**src/rtl/shift_reg_seq.sv**
```systemverilog
// WIDTH-bit universal sequential shifter: parallel load, seven shift modes, multi-bit amount, start/busy/done handshake.
// Define SHIFT_REG_BARREL_EN to complete any amount in a single SHIFT cycle instead of one bit per cycle.
module shift_reg_seq #(
    parameter int WIDTH = 8,
    parameter int AMT_W = 4
) (
    input  logic             clk,
    input  logic             reset,
    input  logic             enable,
    input  logic             load,
    input  logic [WIDTH-1:0] data_in,
    input  logic             start,
    input  logic [2:0]       mode,
    input  logic [AMT_W-1:0] shift_amt,
    input  logic             serial_in,
    output logic [WIDTH-1:0] data_out,
    output logic             serial_out,
    output logic             busy,
    output logic             done
);

    typedef enum logic [1:0] {
        IDLE  = 2'd0,
        SHIFT = 2'd1,
        DONE  = 2'd2
    } state_t;

    localparam int MAX_AMT = (1 << AMT_W) - 1;

`ifdef SHIFT_REG_BARREL_EN
    localparam bit BARREL = 1'b1;
`else
    localparam bit BARREL = 1'b0;
`endif

    state_t           state_q;
    logic [AMT_W-1:0] count_q;
    logic [2:0]       mode_q;
    logic [WIDTH-1:0] data_q;
    logic             sout_q;
    logic             busy_q;
    logic             done_q;

    logic [WIDTH-1:0] stepData;
    logic             stepOut;
    logic [AMT_W-1:0] count_d;
    logic             lastStep;

    // One shift position; returns {out bit, shifted data}.
    function automatic logic [WIDTH:0] shiftStep(input logic [WIDTH-1:0] d,
                                                 input logic [2:0]       m,
                                                 input logic             sin);
        logic [WIDTH:0] r;
        case (m)
            3'b000:  r = {d[WIDTH-1], d[WIDTH-2:0], 1'b0};
            3'b001:  r = {d[0], 1'b0, d[WIDTH-1:1]};
            3'b010:  r = {d[WIDTH-1], d[WIDTH-2:0], d[WIDTH-1]};
            3'b011:  r = {d[0], d[0], d[WIDTH-1:1]};
            3'b100:  r = {d[0], d[WIDTH-1], d[WIDTH-1:1]};
            3'b101:  r = {d[WIDTH-1], d[WIDTH-2:0], sin};
            3'b110:  r = {d[0], sin, d[WIDTH-1:1]};
            default: r = {1'b0, d};
        endcase
        return r;
    endfunction

`ifdef SHIFT_REG_BARREL_EN
    // Unrolled chain of single steps so every mode keeps its bit-serial meaning, including the last out bit.
    always_comb begin
        stepData = data_q;
        stepOut  = sout_q;
        for (int i = 0; i < MAX_AMT; i++) begin
            if (AMT_W'(i) < count_q) begin
                {stepOut, stepData} = shiftStep(stepData, mode_q, serial_in);
            end
        end
    end
`else
    always_comb begin
        {stepOut, stepData} = shiftStep(data_q, mode_q, serial_in);
    end
`endif

    assign lastStep = BARREL || (count_q == AMT_W'(1));
    assign count_d  = BARREL ? '0 : count_q - AMT_W'(1);

    always_ff @(posedge clk or posedge reset) begin
        if (reset) begin
            state_q <= IDLE;
            count_q <= '0;
            mode_q  <= 3'b000;
            data_q  <= '0;
            sout_q  <= 1'b0;
            busy_q  <= 1'b0;
            done_q  <= 1'b0;
        end else if (enable) begin
            case (state_q)
                IDLE: begin
                    if (load) begin
                        data_q <= data_in;
                    end else if (start && (mode != 3'b111)) begin
                        mode_q  <= mode;
                        count_q <= shift_amt;
                        if (shift_amt != '0) begin
                            state_q <= SHIFT;
                            busy_q  <= 1'b1;
                        end else begin
                            state_q <= DONE;
                            done_q  <= 1'b1;
                        end
                    end
                end
                SHIFT: begin
                    data_q  <= stepData;
                    sout_q  <= stepOut;
                    count_q <= count_d;
                    if (lastStep) begin
                        state_q <= DONE;
                        busy_q  <= 1'b0;
                        done_q  <= 1'b1;
                    end
                end
                DONE: begin
                    state_q <= IDLE;
                    done_q  <= 1'b0;
                end
                default: begin
                    state_q <= IDLE;
                    busy_q  <= 1'b0;
                    done_q  <= 1'b0;
                end
            endcase
        end
    end

    assign data_out   = data_q;
    assign serial_out = sout_q;
    assign busy       = busy_q;
    assign done       = done_q;

endmodule

```
**config.mk**
```make
export PLATFORM = asap7
export DESIGN_NAME = shift_reg_seq
export DESIGN_NICKNAME = d
export VERILOG_FILES = /design/src/rtl/shift_reg_seq.sv
export SDC_FILE = /design/constraint.sdc
export NUM_CORES = 1
export LEC_CHECK = 0
export ABC_CLOCK_PERIOD_IN_PS = 270
export BUFFER_PORTS_ARGS = -buffer_cell BUFx2_ASAP7_75t_R
export CORE_MARGIN = 1
export CORE_UTILIZATION = 58
export CORNER = BC
export DETAILED_ROUTE_END_ITERATION = 7
export PLACE_DENSITY = 0.84
export SLEW_MARGIN = 20
export SYNTH_ARGS = -nofsm -noshare
export SYNTH_HDL_FRONTEND = slang
export SYNTH_SLANG_ARGS = --single-unit
```
**constraint.sdc**
```tcl
# times in ps, capacitances in fF
create_clock -name clk -period 270 [get_ports clk]
set_input_delay 54 -clock clk [delete_from_list [all_inputs] [get_ports clk]]
set_output_delay 54 -clock clk [all_outputs]
set_load 2 [all_outputs]
```
---- Word level (Yosys, flattened, before mapping) ----
Cells that the tools add are included.
word-level totals
  register bits ........................... 20
  bits in latches ......................... 0
  bits in writable memories ............... 0
  bits in read-only memories .............. 0
  bits of input ports ..................... 21
  output and inout bits ................... 11
  memories kept ........................... 0
operators by class
  add/sub/neg operators ................... 1
  $mul .................................... 0
  divide/modulo/power cells ............... 0
  magnitude comparators ................... 0
  equal/unequal tests ..................... 19
  shift operators ......................... 0
  mux-type cells .......................... 21
  bitwise logic cells ..................... 2
  reduce and logical (&&, ||, !) cells .... 13
operators with widths
  operator                                                number
  one-hot mux 9 bit (7 select lines)                      1
  one-hot mux 8 bit (2 select lines)                      1
  AND reduction 4 bit                                     4
  inequality test 2 bit (second input constant)           7
  AND reduction 5 bit                                     2
  == test 3 bit (second input constant)                   3
  two-way mux 1 bit                                       8
  two-way mux 2 bit                                       4
  two-way mux 4 bit                                       2
  two-way mux 8 bit                                       1
  inequality test 8 x 1 -> 1 bit (second input constant)  1
  one-hot mux 4 bit (2 select lines)                      1
  inequality test 7 x 1 -> 1 bit (second input constant)  1
  == test 3 x 2 -> 1 bit (second input constant)          2
  AND reduction 6 bit                                     1
  == test 4 x 1 -> 1 bit (second input constant)          1
  one-hot mux 2 bit (2 select lines)                      1
  nonzero test 4 bit                                      1
  subtractor 4 x 1 -> 4 bit (second input constant)       1
  == test 3 x 1 -> 1 bit (second input constant)          1
  zero test 3 bit                                         1
  inequality test 3 bit (second input constant)           1
  one-hot mux 1 bit (3 select lines)                      1
  == test 2 x 1 -> 1 bit (second input constant)          1
  7 further kinds                                         8

---- Logic depth before layout (Yosys ltp) ----
Gate-level depths: netlist (run 1).
  depth after elaboration ................. 5
  gate-level depth with buffers ........... 7
  gate-level depth less buffers ........... 5

---- Worst setup path after synthesis (run 1) ----
Ideal clock, no wire load.
  kind .................................... input to register
  from .................................... in enable
  to ...................................... reg count_q[3]
  library setup time ...................... 14.8 ps
  arrival ................................. 155.7 ps
  data required time ...................... 255.2 ps
  slack ................................... 99.4 ps
  stages on the path ...................... 6
  cells stage by stage .................... BUFx6f -> AND2x4 -> AO32x2 -> AND2x4 -> OAI21x1 -> AO32x2
on the way
  word-level cells in the longest chain between the ends .. 1
ends and longest elaborated chain
  item                                  line  RTL
  start: declaration                    9     input logic enable,
  AND reduction 4 bit (no source line)  n/a
  end signal: assignment                103   count_q <= shift_amt;
  end signal: assignment                116   count_q <= count_d;
  end: declaration                      37    logic [AMT_W-1:0] count_q;
No other way between the ends.
A chain may end at the register's enable or synchronous reset.

---- Worst setup path in the final report (run 1) ----
  from .................................... reg state_q[1]
  to ...................................... reg data_q[7], in the netlist data_out[7]
on the way
  word-level cells in the longest chain between the ends .. 3
  elaborated cells on any way between the ends .. 8
ends and longest elaborated chain
  item                                                                           line  RTL
  start: declaration                                                             36    state_t state_q;
  start signal: assignment                                                       89    state_q <= IDLE;
  start signal: assignment                                                       105   state_q <= SHIFT;
  start signal: assignment                                                       108   state_q <= DONE;
  == test 2 x 1 -> 1 bit or zero test 2 bit (tied branches)                      97    case (state_q)
  inequality test 7 x 1 -> 1 bit (no source line), or another cell as far along  n/a
  AND reduction 5 bit (no source line)                                           n/a
  end signal: assignment                                                         100   data_q <= data_in;
  end signal: assignment                                                         114   data_q <= stepData;
  end: declaration                                                               39    logic [WIDTH-1:0] data_q;
Several ways; a longest one is shown, not always the timed one.

==> results.cfg, run 1 <==
[outcome]
outcome = finished, final reports clean

[power]
power.density_nw_per_um2 = 31500
ir_worst_vdd_mv = 6.98
p_leak_nw = 11.7

[synth]
synth_seq_cells = 20
synth_cells = 148
synth_top_cell_by_area = DFFASRHQNx1
ys_warn_count = 1
synthesis.area_um2 = 20.8
synth_cell_types = 34
synthTopCellsByArea = DFFASRHQNx1 36%, OA21x2 10%, OAI22x1 7.0%
avgSynthCellArea_um2 = 0.141
yosysTopAreaCellShare_pct = 36.4
ys_seq_area_share_pct = 36.4

[sta]
tightest_slew_ps = 125
fin_setup_tns_ps = 0
clock.fmax_mhz = 4890
final_hold_viol_count = 0
fin_skew_ps = 2.86
timing.hold.ws_ps = 32.6
min_period_ps = 205
report.final.slew_viol_count = 0
fin_crit_sh_pct = 75.8
maxSlewHeadroom_pct = 61.0
setup_viol = 0
rsz0062_at_grt = no

[routing]
first_pass_iters = 3
m2Wirelength_um = 129
vias = 1523
wl_m3_um = 188
drc_errors = 0
wl_um = 370
drt_iter0_markers = 29
wl_m4_um = 35
wire_per_inst_um = 1.58
via_per_inst = 6.51
ant_nets = 0

[clock_network]
clk_pin_slew_ps = 24
cts_tree = built
cts_root_buffer = BUFx2
clockBufferDepth = 2
cts_hold_buf = 0
postCtsSetupRepairBufs = 0
htree_levels = 1
cts_resized = 0
clk_latency_ps = 34
cts.sinks = 20
cts_buffers = 3

[setup_path]
critPathKind = flip-flop to flip-flop
crit_fanout = 20
arrival_ps = 225
slowest_delay_ps = 83
slowest_stage = DFFASRHQNx1
critPathLaunchType = flip-flop
crit_required_ps = 290
path_buf_inv = 0
crit_path_cell_trace = AND2x2, OA211x2, OAI22x1
end_kind = flip-flop
crit_family = flip-flops

[die]
die_w_um = 8.00
core_area_um2 = 33.7
start_util_pct = 61.9
pin_count = 32
die_y_um = 8.00
die_area_um2 = 63.9
rows = 21

[global_routing]
busiest_layer = M3
gr-total-overflow = 0
grt.m2_usage_pct = 15.2
grt_use_total_pct = 7.14
grt_pass1_wl_um = 612
grt_max_degree = 21
grt_util_m3_pct = 15.3
grt_pass1_vias = 1452
m4_usage_pct = 1.89

[placement]
hpwl_um = 297
port_buffers = 31
gp_congestion = 0.481

[layout]
final_cell_mix = 34 x BUFx2, 21 x OA21x2, 20 x DFFASRHQNx1, 20 x TIEHIx1, 17 x INVx1
n_antenna_cell = 0
syn2layout_area_growth_pct = 15.9
final_layout_size_suffix_gt1_share_pct = 40.1
final_common_cell = BUFx2
nets = 215

[run]
max_cap_viol_count = 0

[hold_path]
min_path_type = primary input to flip-flop
==> synthesized netlist by cell type (all sizes together) <==
master      n
INV        21
OA21       21
DFFASRHQN  20
OAI21      12
OAI22      10
BUF         9
AND3        8
NAND2       8
AO21        7
AND2        5
AOI21       4
AO32        3
NOR2        3
OA211       3
OR3         3
AND4        2
NAND3       2
OR4         2
XNOR2       2
AND5        1
OR2         1
TIEHI       1
==> layer usage <==
layer  share of wire (%)  up-vias
M1                     -      583
M2                    35      828
M3                    51       93
M4                   9.5       19
M5                   4.3        0
M6                     0        0
M7                     0        -
==> path summary, 6_finish.rpt <==
| kind | cells past startpoint | start | slack (ps) | end |
|---|---|---|---|---|
| setup / recovery | 3 | state_q[1]$_DFFE_PP0P_ | 65 | data_out[7]$_DFFE_PP0P_ |
| min in group asynchronous | 2 | reset | 47 | busy$_DFFE_PP0P_ |
| hold reg to reg | 1 | done$_DFFE_PP0P_ | 40 | done$_DFFE_PP0P_ |
| max in group asynchronous | 2 | reset | 203 | data_out[0]$_DFFE_PP0P_ |
| hold / removal | 3 | data_in[7] | 33 | data_out[7]$_DFFE_PP0P_ |
| setup reg to reg | 3 | state_q[1]$_DFFE_PP0P_ | 65 | data_out[7]$_DFFE_PP0P_ |
==> worst reg2reg max path: stages, from the launching register on <==
cell	delay [ps]
DFFASRHQNx1	83
AND2x2	52
OA211x2	46
OAI22x1	11
==> per-stage QoR <==
step	total power [mW]	worst slack [ps]	instances	cell area, µm²	utilization (%)
floorplan	0.682	99.4	167	21.7	-
global placement	0.706	71.9	231	23.9	71.1
CTS	0.761	66.3	234	24.2	71.7
detailed placement	0.715	69.1	231	23.9	71.1
finish	0.760	65.4	234	24.2	71.7
global route	0.785	59.2	234	24.2	71.7
==> state kept, by name, indices dropped and copies added, names as in the netlist <==
signal / cells
serial_out: 1
count_q: 4
done: 1
data_out: 8
mode_q: 3
state_q: 2
busy: 1
==> logic make-up after synthesis <==
family | synth area share, %
AOI/OAI and AO/OA | 32.7
and+or+nand+nor | 18.4
buffers and inverters | 10.8
DFF | 36.4
xor gates and xnor gates | 1.54
other | 0.210
==> final cells by class <==
type	count	area [µm²]
repair buffers	31	2.26
flip-flops and latches	20	7.58
clock buffers	3	0.219
inverters	21	1.02
well taps	42	1.22
tie cells	20	0.875
fillers	185	9.52
multi-input cells	97	11.0
==> where the power goes <==
group          switching, mW  internal (mW)  total, mW
Combinational          0.212          0.209      0.421
Sequential            0.0996          0.192      0.291
Clock                 0.0323         0.0153     0.0476
Total                  0.344          0.416      0.760
No activity file was read; power rests on OpenSTA's default activity.
==> inputs of run 2 (changes only) <==
Settings changed: ABC_CLOCK_PERIOD_IN_PS 270 to 190, CORE_UTILIZATION 58 to 56, PLACE_DENSITY 0.84 to 0.82.
Clock period 270 ps to 190 ps, I/O delays scaled along.
==> run 2 against run 1 <==
  * First-iteration DRC count shrank 24%
  * Highest routed layer unchanged
  * Clock power grew 65%
  * Utilization shrank 2.7 points
  * Clock skew shrank 0.19 ps
==> results.cfg, run 2 (synthesis results as in run 1) <==
[sta]
fin_ws_ps = 11.9
report.final.slew_viol_count = 0
fin_setup_tns_ps = 0
maxSlewHeadroom_pct = 60.7
final_hold_viol_count = 0
fin_crit_sh_pct = 93.7
timing.hold.ws_ps = 13.5
rsz0062_at_grt = no
clock.fmax_mhz = 5620
min_period_ps = 178
fin_skew_ps = 2.66
tightest_slew_ps = 126
setup_viol = 0

[layout]
largest_reg_flops = 8
final_layout_size_suffix_gt1_share_pct = 42.2
final_common_cell = BUFx2
final_cell_mix = 34 x BUFx2, 21 x OA21x2, 20 x DFFASRHQNx1, 20 x TIEHIx1, 17 x INVx1
post-route-util_pct = 69.1
n_antenna_cell = 0
stdcell_count = 243
nets = 221
syn2layout_area_growth_pct = 19.0
stdcell_area_um2 = 24.8

[run]
max_cap_viol_count = 0

[global_routing]
grt_pass1_vias = 1499
grt_pass1_wl_um = 630
grt_use_total_pct = 7.32
gr-total-overflow = 0
grt_max_degree = 21

[power]
p_leak_nw = 12.2
power_switching_uw = 500
p_int_uw = 619
p_comb_share_pct = 59.9
pwr-share-seq_pct = 33.1
clkPwrFrac_pct = 7.0
switching_share_pct = 44.7
power.density_nw_per_um2 = 45100
power.total_mw = 1.12
ir_worst_vdd_mv = 10.2

[clock_network]
clk_latency_ps = 35
cts_root_buffer = BUFx2
postCtsSetupRepairBufs = 0
clockBufferDepth = 2
cts_tree = built
cts.sinks = 20
cts_hold_buf = 0
cts_buffers = 3
clk_pin_slew_ps = 28
htree_levels = 1
cts_resized = 0

[placement]
placedCellCount = 239
placed_cell_area_um2 = 24.5
hpwl_um = 298
port_buffers = 31
gp_congestion = 0.483
dp_worst_setup_slack_ps = 14.9

[routing]
wire_per_inst_um = 1.54
wl_m4_um = 28
wl_um = 374
drt_iter0_markers = 22
ant_nets = 0
m2Wirelength_um = 134
drc_errors = 0
via_per_inst = 6.34
first_pass_iters = 2
vias = 1541
wl_m3_um = 197

[die]
die_area_um2 = 65.6
rows = 22
pin_count = 32
die_w_um = 8.10
core_area_um2 = 35.9
die_y_um = 8.10
start_util_pct = 58.0

[setup_path]
arrival_ps = 203
crit_fanout = 7
end_kind = flip-flop
critPathKind = flip-flop to flip-flop
crit_required_ps = 215
critPathLaunchType = flip-flop

[hold_path]
min_path_type = primary input to flip-flop

[outcome]
outcome = finished, final reports clean
==> run 2: layout make-up <==
type,instances,area [µm²]
clock buffer,3,0.219
clock inverter,1,0.0729
fill,216,11.1
inverter,21,1.02
multi-input combinational,97,11.0
sequential,20,7.58
tap,44,1.28
tie,20,0.875
timing repair buffer,37,2.78
==> run 2: path summary, 6_finish.rpt <==
check / endpoint / from / slack (ps) / cells past startpoint
min reg2reg: done$_DFFE_PP0P_ / done$_DFFE_PP0P_ / 42 / 1
max in group asynchronous: data_out[0]$_DFFE_PP0P_ / reset / 140 / 2
min in group asynchronous: count_q[0]$_DFFE_PP0P_ / reset / 28 / 2
max: state_q[1]$_DFFE_PP0P_ / state_q[1]$_DFFE_PP0P_ / 12 / 6
max reg2reg: state_q[1]$_DFFE_PP0P_ / state_q[1]$_DFFE_PP0P_ / 12 / 6
min: count_q[1]$_DFFE_PP0P_ / shift_amt[1] / 13 / 3
==> run 2: critical path, cell delays in order (launching register included) <==
cell         delay, ps
DFFASRHQNx1         61
BUFx3               29
INVx1               14
OA21x2              18
OAI22x1             10
AO21x1              23
AOI21x1             10
==> run 2: power groups by stage <==
stage	combinational [mW]	clock (mW)	sequential, mW
finish	0.670	0.0785	0.370
global route	0.699	0.0835	0.376
CTS	0.672	0.0792	0.370
detailed placement	0.670	0	0.375
global placement	0.663	0	0.374
floorplan	0.613	0	0.356
==> run 2: per-layer routing <==
| metal | track usage [%] | share of wire (%) | vias to the layer above |
|---|---|---|---|
| M7 | 0 | 0 | - |
| M6 | 0 | 0 | 0 |
| M5 | 2.49 | 3.5 | 0 |
| M4 | 2.12 | 7.5 | 18 |
| M3 | 16.0 | 53 | 90 |
| M2 | 15.0 | 36 | 837 |
| M1 | - | - | 596 |
==> inputs of run 3 (changes only) <==
Settings changed: ABC_CLOCK_PERIOD_IN_PS 190 to 160, CORE_UTILIZATION 56 to 45, PLACE_DENSITY 0.82 to 0.71.
Clock period 190 ps to 160 ps, I/O delays scaled along.
==> run 3 against run 2 <==
  * The run now ends with setup timing unresolved
  * Cell count grew 12%
  * Combinational power rose by 51%
  * Clock power rose by 45%
  * Sequential power is 12% higher
  * Final area rose by 12%
  * First-iteration DRC count is 82% higher
  * Via count up 4.1%
  * Non-clock buffer count is 24 higher
==> results.cfg, run 3 (synthesis results as in run 1) <==
[power]
p_leak_nw = 14.9
power.density_nw_per_um2 = 55400
power.total_mw = 1.53
ir_worst_vdd_mv = 10.0

[run]
max_cap_viol_count = 0

[placement]
dp_worst_setup_slack_ps = -3.92
hpwl_um = 334
port_buffers = 31
gp_congestion = 0.497

[global_routing]
grt_pass1_vias = 1542
gr-total-overflow = 0
grt_pass1_wl_um = 685
grt_max_degree = 21
grt_use_total_pct = 6.85

[layout]
syn2layout_area_growth_pct = 32.7
fill_cells = 224
final_layout_size_suffix_gt1_share_pct = 49.8
final_common_cell = BUFx2
largest_reg_flops = 8
final_cell_mix = 34 x BUFx2, 24 x BUFx3, 21 x OA21x2, 20 x DFFASRHQNx1, 20 x TIEHIx1
final-seq-area_um2 = 7.58
nets = 245
n_antenna_cell = 0
multi_input_area_um2 = 11.2
post-route-util_pct = 63.3

[clock_network]
htree_levels = 1
clk_latency_ps = 35
cts_hold_buf = 0
clockBufferDepth = 2
cts_tree = built
cts_root_buffer = BUFx2
clk_pin_slew_ps = 26
cts.sinks = 20
cts_buffers = 3

[hold_path]
min_path_type = primary input to flip-flop
min_delay_worst_endpoint = data_out[4]$_DFFE_PP0P_
hold_depth = 3
hp-start = data_in[4]

[sta]
clock.fmax_mhz = 6050
report.final.slew_viol_count = 0
final_hold_viol_count = 0
fin_setup_tns_ps = -11.5
setup_viol = 5
fin_ws_ps = -5.33
fin_skew_ps = 2.40
fin_crit_sh_pct = 103
tightest_slew_ps = 128
min_period_ps = 165
rsz0062_at_grt = yes
maxSlewHeadroom_pct = 60.0
timing.hold.ws_ps = 8.68

[setup_path]
r2r_slack_ps = -5
rr_worst_depth = 5
critPathLaunchType = flip-flop
arrival_ps = 187
timing.rr.end = data_out[7]$_DFFE_PP0P_
crit_required_ps = 182
critPathKind = flip-flop to flip-flop
end_kind = flip-flop
worst_r2r_startpoint = mode_q[0]$_DFFE_PP0P_
crit_fanout = 8

[die]
die_w_um = 8.81
core_area_um2 = 43.7
die_area_um2 = 77.5
start_util_pct = 47.7
die_y_um = 8.81
pin_count = 32
rows = 24

[routing]
wire_per_inst_um = 1.53
ant_nets = 0
via_per_inst = 5.92
drt_iter0_markers = 40
wl_um = 415
first_pass_iters = 3
vias = 1604
drc_errors = 0

[outcome]
outcome = complete, but fails checks
violations = setup timing
-- run 3: cell types whose count changed in the layout (fill, tap and decap cells not counted), sizes merged --
cell / before / now
BUF: 40 / 65
INV: 22 / 21
-- run 3: what timing repair did --
action,CTS,global route
endpoints found under the setup margin,11,15
gates resized for setup,5,0
setup buffers,4,4
pin swaps,12,12
-- run 3: final cells by class --
class | count | area share [%]
inverters | 21 | 3.69
repair buffers | 61 | 18.9
multi-input cells | 97 | 40.4
flip-flops and latches | 20 | 27.4
tie cells | 20 | 3.16
clock buffers | 4 | 1.42
well taps | 48 | 5.06
-- run 3: how the worst max path moves through the flow --
stage	start	to	slack, ps	cells past startpoint
3_3_place_gp	mode_q[2]$_DFFE_PP0P_	data_out[7]$_DFFE_PP0P_	-1	5
4_1_cts	mode_q[0]$_DFFE_PP0P_	data_out[7]$_DFFE_PP0P_	-5	5
5_1_grt	mode_q[0]$_DFFE_PP0P_	data_out[7]$_DFFE_PP0P_	-9	5
6_report	mode_q[0]$_DFFE_PP0P_	data_out[7]$_DFFE_PP0P_	-5	5
2_1_floorplan	mode_q[1]$_DFFE_PP0P_	data_out[7]$_DFFE_PP0P_	-2	6
3_5_place_dp	mode_q[2]$_DFFE_PP0P_	data_out[7]$_DFFE_PP0P_	-4	5
-- run 3: power by group --
group | switching, mW | total (mW) | internal, mW
registers | 0.0896 | 0.413 | 0.324
logic | 0.486 | 1.01 | 0.521
clock network | 0.0608 | 0.114 | 0.0537
-- run 3: per-stage QoR --
stage | cells | cell area [µm²]
global route | 271 | 27.7
global placement | 259 | 26.3
floorplan | 167 | 21.8
detailed placement | 259 | 26.3
CTS | 267 | 27.3
finish | 271 | 27.7
-- run 3: worst max-delay path, stage by stage (launching register included) --
cell and delay, ps:
DFFASRHQNx1 55, BUFx6f 20, OR3x1 21, OA21x2 21, OA211x2 25, OAI22x1 10
-- run 3: metal layers --
metal	wire length, µm	global-route usage, %	share of wire, %	vias to the layer above
M1	-	-	-	645
M2	152	15.1	37	869
M3	207	13.5	50	76
M4	40	2.47	9.6	14
M5	15	2.24	3.6	0
M6	0	0	0	0
M7	0	0	0	-
